<file path="src/rtl/alu_ex_stage.sv">
`default_nettype none
// ============================================================================
// Module   : alu_ex_stage (with alu_core)
// Brief    : Execute stage: 32-bit ALU core feeding a 2-entry result FIFO,
//            with a saturating signed-overflow event counter.
// Revision : 1.0 - initial release
// ============================================================================

module alu_core (
  input  logic [31:0] i_a,
  input  logic [31:0] i_b,
  input  logic [2:0]  i_op,
  output logic [31:0] o_result,
  output logic        o_carry,
  output logic        o_ovf
);
  logic [31:0] w_bmux;
  logic [32:0] w_sum;
  logic        w_binv;

  // binv doubles as the adder carry-in, so ADD/SUB/SLT share one adder.
  assign w_binv  = i_op[2];
  assign w_bmux  = w_binv ? ~i_b : i_b;
  assign w_sum   = {1'b0, i_a} + {1'b0, w_bmux} + {32'd0, w_binv};
  assign o_carry = w_sum[32];

  always_comb begin
    o_result = '0;
    o_ovf    = 1'b0;
    case (i_op[1:0])
      2'b00: o_result = i_a & w_bmux;
      2'b01: o_result = i_a | w_bmux;
      2'b10: begin
        o_result = w_sum[31:0];
        if (w_binv)
          o_ovf = (i_a[31] != i_b[31]) && (w_sum[31] != i_a[31]);
        else
          o_ovf = (i_a[31] == i_b[31]) && (w_sum[31] != i_a[31]);
      end
      default: o_result = {31'd0, w_sum[31]};
    endcase
  end
endmodule

module alu_ex_stage #(
  parameter int DEPTH     = 2,
  parameter int OVF_CNT_W = 16
) (
  input  logic                 clk,
  input  logic                 reset,
  input  logic                 in_valid,
  output logic                 in_ready,
  input  logic [31:0]          in_a,
  input  logic [31:0]          in_b,
  input  logic [2:0]           in_op,
  input  logic [4:0]           in_rd,
  input  logic                 in_wen,
  output logic                 out_valid,
  input  logic                 out_ready,
  output logic [31:0]          out_result,
  output logic                 out_zero,
  output logic                 out_carry,
  output logic                 out_ovf,
  output logic [4:0]           out_rd,
  output logic                 out_wen,
  output logic [OVF_CNT_W-1:0] ovf_count
);
  localparam int                 c_ENT_W   = 41;
  localparam logic [1:0]         c_FULL    = DEPTH[1:0];
  localparam logic [OVF_CNT_W-1:0] c_OVF_ONE = {{(OVF_CNT_W-1){1'b0}}, 1'b1};

  logic [c_ENT_W-1:0]   r_mem [2];
  logic                 r_wptr;
  logic                 r_rptr;
  logic [1:0]           r_count;
  logic [OVF_CNT_W-1:0] r_ovf_cnt;

  logic [31:0]          w_result;
  logic                 w_carry;
  logic                 w_ovf;
  logic                 w_accept;
  logic                 w_pop;
  logic [c_ENT_W-1:0]   w_entry;
  logic [c_ENT_W-1:0]   w_head;

  alu_core u_core (
    .i_a      (in_a),
    .i_b      (in_b),
    .i_op     (in_op),
    .o_result (w_result),
    .o_carry  (w_carry),
    .o_ovf    (w_ovf)
  );

  // Ready depends only on registered occupancy; a same-cycle pop on a full
  // FIFO frees its slot for the next cycle, keeping out_ready off this path.
  assign in_ready  = (r_count != c_FULL);
  assign out_valid = (r_count != 2'd0);
  assign w_accept  = in_valid && in_ready;
  assign w_pop     = out_valid && out_ready;

  assign w_entry = {w_result, (w_result == 32'd0), w_carry, w_ovf, in_rd, in_wen};
  assign w_head  = r_mem[r_rptr];

  assign out_result = w_head[40:9];
  assign out_zero   = w_head[8];
  assign out_carry  = w_head[7];
  assign out_ovf    = w_head[6];
  assign out_rd     = w_head[5:1];
  assign out_wen    = w_head[0];
  assign ovf_count  = r_ovf_cnt;

  always_ff @(posedge clk or posedge reset) begin
    if (reset) begin
      r_mem[0]  <= '0;
      r_mem[1]  <= '0;
      r_wptr    <= 1'b0;
      r_rptr    <= 1'b0;
      r_count   <= 2'd0;
      r_ovf_cnt <= '0;
    end else begin
      if (w_accept) begin
        r_mem[r_wptr] <= w_entry;
        r_wptr        <= ~r_wptr;
      end
      if (w_pop)
        r_rptr <= ~r_rptr;
      case ({w_accept, w_pop})
        2'b10:   r_count <= r_count + 2'd1;
        2'b01:   r_count <= r_count - 2'd1;
        default: r_count <= r_count;
      endcase
      if (w_accept && w_ovf && (r_ovf_cnt != '1))
        r_ovf_cnt <= r_ovf_cnt + c_OVF_ONE;
    end
  end
endmodule

`default_nettype wire
</file>
<file path="config.mk">
export PLATFORM = ihp-sg13g2
export DESIGN_NAME = alu_ex_stage
export DESIGN_NICKNAME = d
export VERILOG_FILES = /design/src/rtl/alu_ex_stage.sv
export SDC_FILE = /design/constraint.sdc
export NUM_CORES = 1
export LEC_CHECK = 0
export BUFFER_PORTS_ARGS = -buffer_cell sg13g2_buf_2
export CAP_MARGIN = 20
export CORE_MARGIN = 20
export CORE_UTILIZATION = 55
export DETAILED_ROUTE_END_ITERATION = 12
export PLACE_DENSITY = 0.79
export SLEW_MARGIN = 10
export SYNTH_ARGS = -nofsm -noshare
export SYNTH_HDL_FRONTEND = slang
export SYNTH_SLANG_ARGS = --single-unit
</file>
<file path="constraint.sdc">
create_clock -name clk -period 2.6 [get_ports clk]
set_input_delay 0.26 -clock clk [delete_from_list [all_inputs] [get_ports clk]]
set_output_delay 0.26 -clock clk [all_outputs]
set_load 0.005 [all_outputs]
</file>
# Yosys cells after proc, flatten, opt, wreduce, memory -nomap -nowiden
# Index checks and enable logic that the tools add are counted.
# op_classes
addsub	5
n_reduce_logical	11
n_bitwise	7
n_eq_ne	9
mux	11
order_cmp	3
# op_table
cell	count
$mux W41	4
$pmux W32 S3	1
$bwmux W82	1
$demux W41 S1	1
$add A32 B32 Y33	1
$add A33 B1 Y33	1
$and A32 B32 Y32	1
$logic_not A32 Y1	1
$mux W32	1
$not A32 Y32	1
$or A32 B32 Y32	1
$add A16 B1 Y16 const B	1
$ne A16 B16 Y1 const B	1
$logic_and A1 B1 Y1	7
$eq A2 B1 Y1 const B	2
$eq A2 B2 Y1 const B	2
$ge A2 B2 Y1 const B	2
$not A1 Y2	2
$pmux W2 S2	1
$reduce_bool A2 Y1	2
$add A2 B1 Y2 const B	1
$logic_not A2 Y1	1
$lt A2 B1 Y1 const B	1
$mux W1	2
5 further kinds	7
# word_totals
inputBits	77
ff_bits	102
output_inout_bits	59

# Longest topological paths before layout
# Gate-level depths: netlist of the first run.
# depth
ltp_word	10
depth_mapped	18

# By module
# Synthesis of the first run repeated with hierarchy kept, for this count alone.
# hier_totals
hier_cells	1230
hier_area_um2	17080.8
# modules_own_cells
mod	cells_per_inst	area_per_inst_um2	n_inst
alu_core	895	8672.9	1
alu_ex_stage	335	8407.9	1

# Worst setup path after synthesis of the first run
# OpenSTA, ideal clock, no wires.
# synth_path
path_type	input to register
from	in in_op[2]
to	reg r_ovf_cnt[11], in the netlist ovf_count[11]
arrival_ns	2.495
slack_ns	-0.021
stages	17
setup_ns	0.126
n_path_buf	4
path_cell_list	buf_16 nor2b_2 mux2_1 a221oi_1 buf_2 nand4_1 a221oi_1 or3_1 buf_2 a221oi_1 nor3_2 mux2_1 nand2b_2 nor3_2 buf_8 nor2b_1 xnor2_1
# synth_between
elab_chain_cells	9
word_cells_on_any_way	10
cone_classes	2 x add/sub; 1 x eq/ne; 3 x mux; 4 x reduce/logical
# synth_rtl
element	line	text
start: declaration	55	input logic [2:0] in_op,
$mux W32	23	assign w_bmux = w_binv ? ~i_b : i_b;
$add A32 B32 Y33	24	assign w_sum = {1'b0, i_a} + {1'b0, w_bmux} + {32'd0, w_binv};
$add A33 B1 Y33	24	
$ne A1 B1 Y1	36, 38	
$logic_and A1 B1 Y1 (on tied branches)	38, 36	
$mux W1 (*)	35	if (w_binv)
$mux W1 (*)	30	case (i_op[1:0])
$logic_and A1 B1 Y1 (*) (2 in a row)	133	if (w_accept && w_ovf && (r_ovf_cnt != '1))
end signal: assignment	134	r_ovf_cnt <= r_ovf_cnt + c_OVF_ONE;
end: declaration	76	logic [OVF_CNT_W-1:0] r_ovf_cnt;
# Every way passes the cells marked *; elsewhere a longest branch is shown, timed or not.
# A chain may end at the register's enable or synchronous reset.

# Worst setup path in the final report of the first run
# layout_path
from	in in_op[2]
to	reg r_ovf_cnt[3], in the netlist ovf_count[3]
# Same word-level chain as after synthesis.

==> results of run 1 <==
==> kinds of logic after synthesis <==
kind of cell	after synthesis	share of synthesized area, %
simple gates	621	29.9
compound gates	373	20.2
buf+inv	194	7.95
flops	102	26.6
xor+xnor	90	6.96
mux	86	8.42
==> metal layers <==
layer | GRT usage [%] | share of wire, % | up-vias | wire (um)
Metal5 | 0 | 0 | - | 0
Metal4 | 0.190 | 5.4 | 0 | 2470
Metal3 | 18.3 | 44 | 450 | 20400
Metal2 | 29.3 | 50 | 5456 | 23200
Metal1 | - | - | 6088 | -
==> cells in the mapped netlist (5+ instances only) <==
master	count	area, um2
nand2_1	167	1210
o21ai_1	166	1510
buf_1	108	784
dfrbpq_1	102	5000
a21oi_1	99	898
mux2_1	85	1540
nor2_1	84	610
nor3_1	57	517
inv_1	51	278
nand3_1	50	454
and2_1	47	426
xnor2_1	47	682
a21o_1	43	546
xor2_1	43	624
nand2b_1	39	354
a221oi_1	36	523
nor2b_1	35	318
nand4_1	30	327
a22oi_1	28	304
or2_1	25	227
buf_2	22	200
and3_1	16	203
nor4_1	15	163
and4_1	14	203
or3_1	14	178
nand3b_1	12	152
buf_4	7	102
nor4_2	5	109
==> area by class of cell <==
type | count | area [um2]
clock inverter | 10 | 54.4
inverter | 53 | 296
multi-input combinational | 1170 | 12300
sequential | 102 | 5000
fill | 1684 | 10500
timing repair buffer | 557 | 4490
clock buffer | 17 | 749
==> placed cells by master, fill, tap and decap left out, types with 16 or more instances in the layout <==
master      n
nand2_1   165
nand2b_1   39
o21ai_1   166
inv_1      61
mux2_1     85
and3_1     16
or2_1      25
a22oi_1    28
xor2_1     43
nand3_1    50
nand4_1    30
buf_2     170
a21oi_1    97
nor2_1     84
nor2b_1    33
dfrbpq_1  102
a221oi_1   36
buf_16     17
and2_1     47
xnor2_1    47
a21o_1     42
buf_1     378
nor3_1     56
==> critical path: stages <==
cell and delay (ns):
buf_4 0.08, nor2b_2 0.10, mux2_1 0.11, a221oi_1 0.23, nand4_1 0.14, buf_2 0.12
a221oi_1 0.13, buf_2 0.14, or3_1 0.10, buf_2 0.08, a221oi_1 0.10, nor3_2 0.15
mux2_1 0.18, nand2b_2 0.13, nor3_2 0.14, buf_2 0.11, buf_8 0.08, nand4_1 0.12
xnor2_1 0.13
==> power by group <==
part	total, mW	internal, mW	switching [mW]
Combinational	2.48	1.21	1.27
Sequential	3.17	2.93	0.234
Clock	1.38	0.932	0.445
Total	7.02	5.07	1.94
==> flip-flops by register name, indices dropped and copies added (netlist names) <==
register   flops
ovf_count     16
r_count        2
r_mem         82
r_rptr         1
r_wptr         1
==> metrics by stage <==
| step | power, mW | setup slack (ns) |
|---|---|---|
| after CTS | 7.00 | 0.00879 |
| final | 7.02 | 0.116 |
| after floorplan | 4.62 | 0.000401 |
| after global routing | 7.37 | -0.0455 |
| after global placement | 5.47 | -0.294 |
| after detailed placement | 5.56 | -0.381 |
==> repair_timing <==
action                     CTS  global route
setup endpoints to repair    2            21
setup buffers                4            21
pin swaps                    2            34
gates resized for setup      0            26
==> worst max path at each step <==
stage	startpoint	end	slack (ns)	depth (start not counted)
finish	in_op[2]	ovf_count[3]	0.12	19
global route	in_op[2]	r_mem[49]	-0.05	18
CTS	in_op[2]	ovf_count[11]	0.009	18
detailed placement	in_op[2]	r_mem[49]	-0.38	18
global placement	in_op[2]	r_mem[8]	-0.29	18
floorplan	in_op[2]	r_mem[8]	0.0004	17
==> flow_summary.ini, run 1 <==
[critical_path]
r2r_setup_slack_ns = 0.78
r2r-start = ovf_count[3]
criticalPathCategory = in -> reg
worstReg2RegEnd = ovf_count[11]
start_kind = input pin
cp.required_ns = 2.77
r2r_cells = 12
end_kind = flop
path_max_fanout = 7
cp.arrival_ns = 2.65

[detailed_routing]
vias = 12000
ant_nets = 0
via_per_inst = 6.28
dr.pass1.iters = 5
drc = 0
drt-wirelength-per-cell_um = 24.1
drt-total-wl_um = 46000
drtIter0Drc = 821

[synth]
synth_fp_nets = 1543
synthCells = 1466
ys_seq_area_share_pct = 26.6
postSynthAreaPerCell_um2 = 12.8
ys_types = 38
synth_warnings = 1
ys_seq_elements = 102
synth_ff_type = dfrbpq_1
synth_area_mm2 = 0.0188

[floorplan]
nWellTaps = 0
ios = 136
die_h_um = 225
die_area_mm2 = 0.0505
die_x_um = 225
coreArea_mm2 = 0.0334
initial_utilization_pct = 56.2
placementRows = 48

[clock_tree]
cts_num_sinks = 102
clk_latency_ns = 0.30
path_clk_slew_ns = 0.03
cts_made_buffers = 17
clock_path_buffers = 2
cts_tree = built
cts_root_buf = buf_8
htreeDepth = 4
hold_buffers = 0

[sta]
relSlewSlack_pct = 83.5
max_freq_mhz = 403
hold_viol = 0
skew_ns = 0.00410
whs_ns = 0.158
tns_ns = 0
slew_viol_final = 0
min_period_over_period_pct = 95.5
fanout_violations = 1
finalSetupViolCount = 0
min_period_ns = 2.48
tightest_slew_ns = 0.414

[hold_path]
hold_start = out_ready
worstHoldPathType = in -> reg
min_to = r_count[1]
whs_path_depth = 2

[power]
p_leak_nw = 796
pwr_density_cell_mw_per_mm2 = 306
peakVddDrop_v = 0.00567

[outcome]
violations = fanout limit
status = finished, violations left

[final_layout]
finalNonFillerCells = 1909
fin_area_mm2 = 0.0229
drive_gt1_share_pct = 11.5
nNetsFinal = 1978
antenna_cells = 0
final_util_pct = 68.5
areaGrowthSynthToFinish_pct = 22.1

[job]
maxCapViolations = 0

[placed_design]
io_buffers = 135
dp_hpwl_um = 36700
dp_cells = 1857
dpl-instance-area_mm2 = 0.0218
place.gp.congestion = 0.529

[global_routing]
antenna_found_initial = 0
grt_pass1_wl_um = 72200
grt_max_degree = 17
first_global_vias = 11500
track_usage_pct = 11.6
gr-total-overflow = 0
No activity file was read; power rests on OpenSTA's default activity.
==> run 2: changes to the inputs <==
==> constraint.sdc (replaced) <==
create_clock -name clk -period 2 [get_ports clk]
set_input_delay 0.2 -clock clk [delete_from_list [all_inputs] [get_ports clk]]
set_output_delay 0.2 -clock clk [all_outputs]
set_load 0.005 [all_outputs]
==> run 2 against run 1 <==
  * The flow finishes with violations (fanout limit, setup timing)
  * Register-to-register slack worse by 0.67 ns
  * Utilization is 4.7 points higher
  * Routed wire length is 7.2% higher
  * Hold slack worse by 0.063 ns
  * Final area is 6.8% higher
  * Critical path depth is 1 lower
  * Clock skew is 0.0015 ns higher
  * Non-clock buffer count is 146 higher
  * First-iteration DRC count is 7.7% higher
  * Combinational power is 37% higher
  * Die area stayed put
==> flow_summary.ini, run 2 (synthesis results as in run 1) <==
[outcome]
status = finished, violations left
violations = fanout limit, setup timing

[detailed_routing]
drtIter0Drc = 884
ant_nets = 0
drt-wirelength-per-cell_um = 24.0
drt-total-wl_um = 49300
dr.pass1.iters = 5
drc = 0
via_per_inst = 6.21
vias = 12800

[global_routing]
antenna_found_initial = 0
grt_pass1_wl_um = 78100
grt_max_degree = 17
gr-total-overflow = 0
first_global_vias = 12300
track_usage_pct = 12.6

[critical_path]
r2r_setup_slack_ns = 0.11
r2r-start = ovf_count[2]
cp.required_ns = 2.18
cp.arrival_ns = 2.64
r2r_cells = 12
end_kind = flop
worstReg2RegEnd = ovf_count[13]
start_kind = input pin
criticalPathCategory = in -> reg
path_max_fanout = 4

[final_layout]
layout_commonest_cell = buf_1
nNetsFinal = 2124
drive_gt1_share_pct = 15.6
final_cell_mix = buf_1 (455), buf_2 (216), o21ai_1 (166)
areaGrowthSynthToFinish_pct = 30.4
largest-register = r_mem
fin_area_mm2 = 0.0245
antenna_cells = 0
largest_reg_flops = 82
finalNonFillerCells = 2055

[power]
pwr_density_cell_mw_per_mm2 = 382
peakVddDrop_v = 0.00920
p_switching_mw = 2.65
p_total_mw = 9.36
pwr-share-clk_pct = 19.4
seq_power_share_pct = 44.2
p_sw_share_pct = 28.3
internal-power_mw = 6.71
p_leak_nw = 740
share_comb_of_total_power_pct = 36.4

[sta]
hold_viol = 0
slew_viol_final = 0
tightest_slew_ns = 0.279
min_period_ns = 2.47
relSlewSlack_pct = 88.9
fanout_violations = 1
worst_slack_ns = -0.467
max_freq_mhz = 405
skew_ns = 0.00557
min_period_over_period_pct = 123
rsz0062_at_grt = yes
finalSetupViolCount = 32

[floorplan]
nWellTaps = 0
die_h_um = 225
die_x_um = 225
coreArea_mm2 = 0.0334
placementRows = 48
die_area_mm2 = 0.0505
ios = 136
initial_utilization_pct = 56.2

[placed_design]
place.gp.congestion = 0.532
io_buffers = 135
dpl-instance-area_mm2 = 0.0231
dp_cells = 1999
dp_hpwl_um = 38700

[hold_path]
worstHoldPathType = in -> reg
hold_start = out_ready
whs_path_depth = 2
min_to = r_count[1]

[clock_tree]
path_clk_slew_ns = 0.03
cts_root_buf = buf_8
cts_num_sinks = 102
cts_tree = built
clock_path_buffers = 2
htreeDepth = 4
hold_buffers = 0
clk_latency_ns = 0.30
cts_made_buffers = 17

[job]
maxCapViolations = 0
-- run 2: how the worst max path moves through the flow --
stage / startpoint / endpoint
finish: in_b[2] / r_mem[49]
global route: in_op[2] / r_mem[49]
CTS: in_op[2] / r_mem[49]
detailed placement: in_op[2] / r_mem[49]
global placement: in_op[2] / r_mem[8]
floorplan: in_op[2] / ovf_count[2]
-- run 2: power groups by stage --
stage / logic [mW] / registers [mW] / clock network [mW]
final: 3.41 / 4.14 / 1.81
after CTS: 3.35 / 4.13 / 1.81
after detailed placement: 3.23 / 4.12 / 0
after global placement: 3.13 / 4.09 / 0
after global routing: 3.71 / 4.19 / 1.89
after floorplan: 2.00 / 4.00 / 0
-- run 2: metal layers --
layer | track usage [%] | up-vias | wire length, um
Metal5 | 0 | - | 4
Metal4 | 0.811 | 4 | 3130
Metal3 | 19.3 | 518 | 21000
Metal2 | 32.0 | 5851 | 25200
Metal1 | - | 6380 | -
-- run 2: critical path, stage by stage --
cell and delay (ns):
buf_8 0.06, nor2b_2 0.09, mux2_1 0.11, a221oi_1 0.18, buf_2 0.12, nand4_1 0.16, a221oi_1 0.19, buf_2 0.13
buf_1 0.08, or3_1 0.13, nand2_1 0.09, a221oi_1 0.19, buf_2 0.14, nand4_1 0.14, nor4_2 0.15, nand4_1 0.20
nor4_2 0.15, mux2_1 0.14
-- run 2: stage by stage --
step           setup TNS (ns)  utilization, %  setup slack, ns  hold WS (ns)
3_5_place_dp           -26.44            69.1           -0.809         0.276
4_1_cts                 -6.28            72.8           -0.417        0.0719
2_1_floorplan           -8.36               -           -0.481         0.262
3_3_place_gp           -21.09            69.1           -0.682         0.271
5_1_grt                -13.47            73.2           -0.599        0.0831
6_report                -8.11            73.2           -0.467        0.0958
-- run 2: final cells by class --
type | instances | area (um2)
Multi-Input combinational cell | 1170 | 12500
Inverter | 53 | 294
Clock inverter | 10 | 54.4
Clock buffer | 17 | 749
Timing Repair Buffer | 703 | 5940
Fill cell | 1537 | 8950
Sequential cell | 102 | 5000
-- run 2: repair_timing --
action                     4_1_cts  5_1_grt
setup endpoints to repair       42       45
setup buffers                   26       13
resized for setup               38       41
pin swaps                       40       35
cloned                           0        0
==> run 3: changes to the inputs <==
--- a/config.mk
+++ b/config.mk
@@ -10,6 +10,7 @@
 export CORE_MARGIN = 20
 export CORE_UTILIZATION = 55
 export DETAILED_ROUTE_END_ITERATION = 12
+export MAX_ROUTING_LAYER = Metal4
 export PLACE_DENSITY = 0.79
 export SLEW_MARGIN = 10
 export SYNTH_ARGS = -nofsm -noshare
==> run 3 against run 2 <==
  * Largest cell class unchanged
  * Clock skew about the same
  * Critical path depth unchanged
  * Sequential power about the same
  * The run still ends with fanout limit, setup timing unresolved
  * Fmax up 0.93%
  * Non-clock buffer count down 2
  * Highest routed layer is now Metal4
  * Combinational power about the same
  * Register-to-register slack about the same
  * Utilization about the same
==> flow_summary.ini, run 3 (synthesis results as in run 1) <==
[global_routing]
first_global_vias = 12400
grt_pass1_wl_um = 78300
gr-total-overflow = 0
track_usage_pct = 17.5
grt_max_degree = 17
antenna_found_initial = 0

[detailed_routing]
dr.pass1.iters = 5
via_per_inst = 6.23
drc = 0
vias = 12800
ant_nets = 0
drt-total-wl_um = 49200
drt-wirelength-per-cell_um = 24.0
drtIter0Drc = 871

[sta]
min_period_over_period_pct = 122
worst_slack_ns = -0.444
tightest_slew_ns = 0.281
fanout_violations = 1
slew_viol_final = 0
finalSetupViolCount = 33
rsz0062_at_grt = yes
whs_ns = 0.0962
skew_ns = 0.00573
min_period_ns = 2.44
max_freq_mhz = 409
hold_viol = 0
relSlewSlack_pct = 88.8
tns_ns = -8.28

[floorplan]
die_area_mm2 = 0.0505
placementRows = 48
nWellTaps = 0
initial_utilization_pct = 56.2
coreArea_mm2 = 0.0334
die_x_um = 225
ios = 136
die_h_um = 225

[hold_path]
worstHoldPathType = in -> reg

[placed_design]
place.gp.congestion = 0.661
dp_cells = 1999
io_buffers = 135
dp_hpwl_um = 38700

[final_layout]
layout_commonest_cell = buf_1
largest-register = r_mem
areaGrowthSynthToFinish_pct = 30.3
nNetsFinal = 2122
final_util_pct = 73.2
antenna_cells = 0
finalNonFillerCells = 2053
final_cell_mix = buf_1 (454), buf_2 (215), o21ai_1 (166)
drive_gt1_share_pct = 15.5
largest_reg_flops = 82

[critical_path]
cp.arrival_ns = 2.62
criticalPathCategory = in -> reg
worst_path_dominant_cell_family = simple AND/OR/NAND/NOR gates
cp_cell_sequence = buf_8 > nor2b_2 > mux2_1 > a221oi_1 > buf_2 > nand4_1 > a221oi_1 > buf_2 > buf_1 > or3_1 > nand2_1 > a221oi_1 > buf_2 > nand4_1 > nor4_2 > nand4_1 > nor4_2 > mux2_1
start_kind = input pin
critPathBufInv = 5
crit_path_top_delay_cell = a221oi_1
cp.required_ns = 2.18
path_max_fanout = 4
end_kind = flop
slowest_delay_ns = 0.19

[power]
pwr_density_cell_mw_per_mm2 = 382
p_leak_nw = 740
peakVddDrop_v = 0.00926

[clock_tree]
hold_buffers = 0
clk_latency_ns = 0.30
cts_made_buffers = 17
cts_root_buf = buf_8
cts_tree = built
path_clk_slew_ns = 0.03
cts_num_sinks = 102
htreeDepth = 4
clock_path_buffers = 2

[job]
maxCapViolations = 0

[outcome]
violations = fanout limit, setup timing
status = finished, violations left
==> run 3: cell count changes in the layout (fill, tap and decap cells not counted), sizes merged <==
cell / change
buf: -2
==> run 3: area by class of cell <==
cell class	instances	area [um2]
clock inverter	10	54.4
sequential	102	5000
timing repair buffer	701	5920
fill	1541	8970
clock buffer	17	749
multi-input combinational	1170	12500
inverter	53	294
==> run 3: report_power, final <==
group	switching [mW]	internal, mW
clock network	0.597	1.21
logic	1.72	1.68
registers	0.328	3.81
==> run 3: through the flow <==
stage | total power [mW] | area (um2) | setup slack, ns
after CTS | 9.28 | 24300 | -0.417
after global placement | 7.22 | 23100 | -0.682
after detailed placement | 7.35 | 23100 | -0.809
after global routing | 9.79 | 24500 | -0.607
final | 9.36 | 24500 | -0.444
after floorplan | 6.01 | 18900 | -0.481
==> run 3: timing repair <==
item                       CTS  global route
resized for setup           38            41
pin swaps                   40            35
setup buffers               26            12
setup endpoints to repair   42            45
==> run 3: path summary, 6_finish.rpt <==
check                      slack [ns]         start  depth (start not counted)      endpoint
setup / recovery                -0.44       in_b[2]                         18     r_mem[49]
hold / removal                    0.1     out_ready                          2    r_count[1]
setup reg to reg                 0.12  ovf_count[2]                         13  ovf_count[7]
hold reg to reg                  0.28     r_mem[75]                          2     r_mem[75]
max in group asynchronous        1.14         reset                          5     r_mem[30]
min in group asynchronous        0.33         reset                          3  ovf_count[8]
==> run 3: metal layers <==
layer | global-route usage [%] | routed length [um]
Metal5 | - | 0
Metal4 | 0.802 | 3230
Metal3 | 19.3 | 21100
Metal2 | 32.0 | 24900
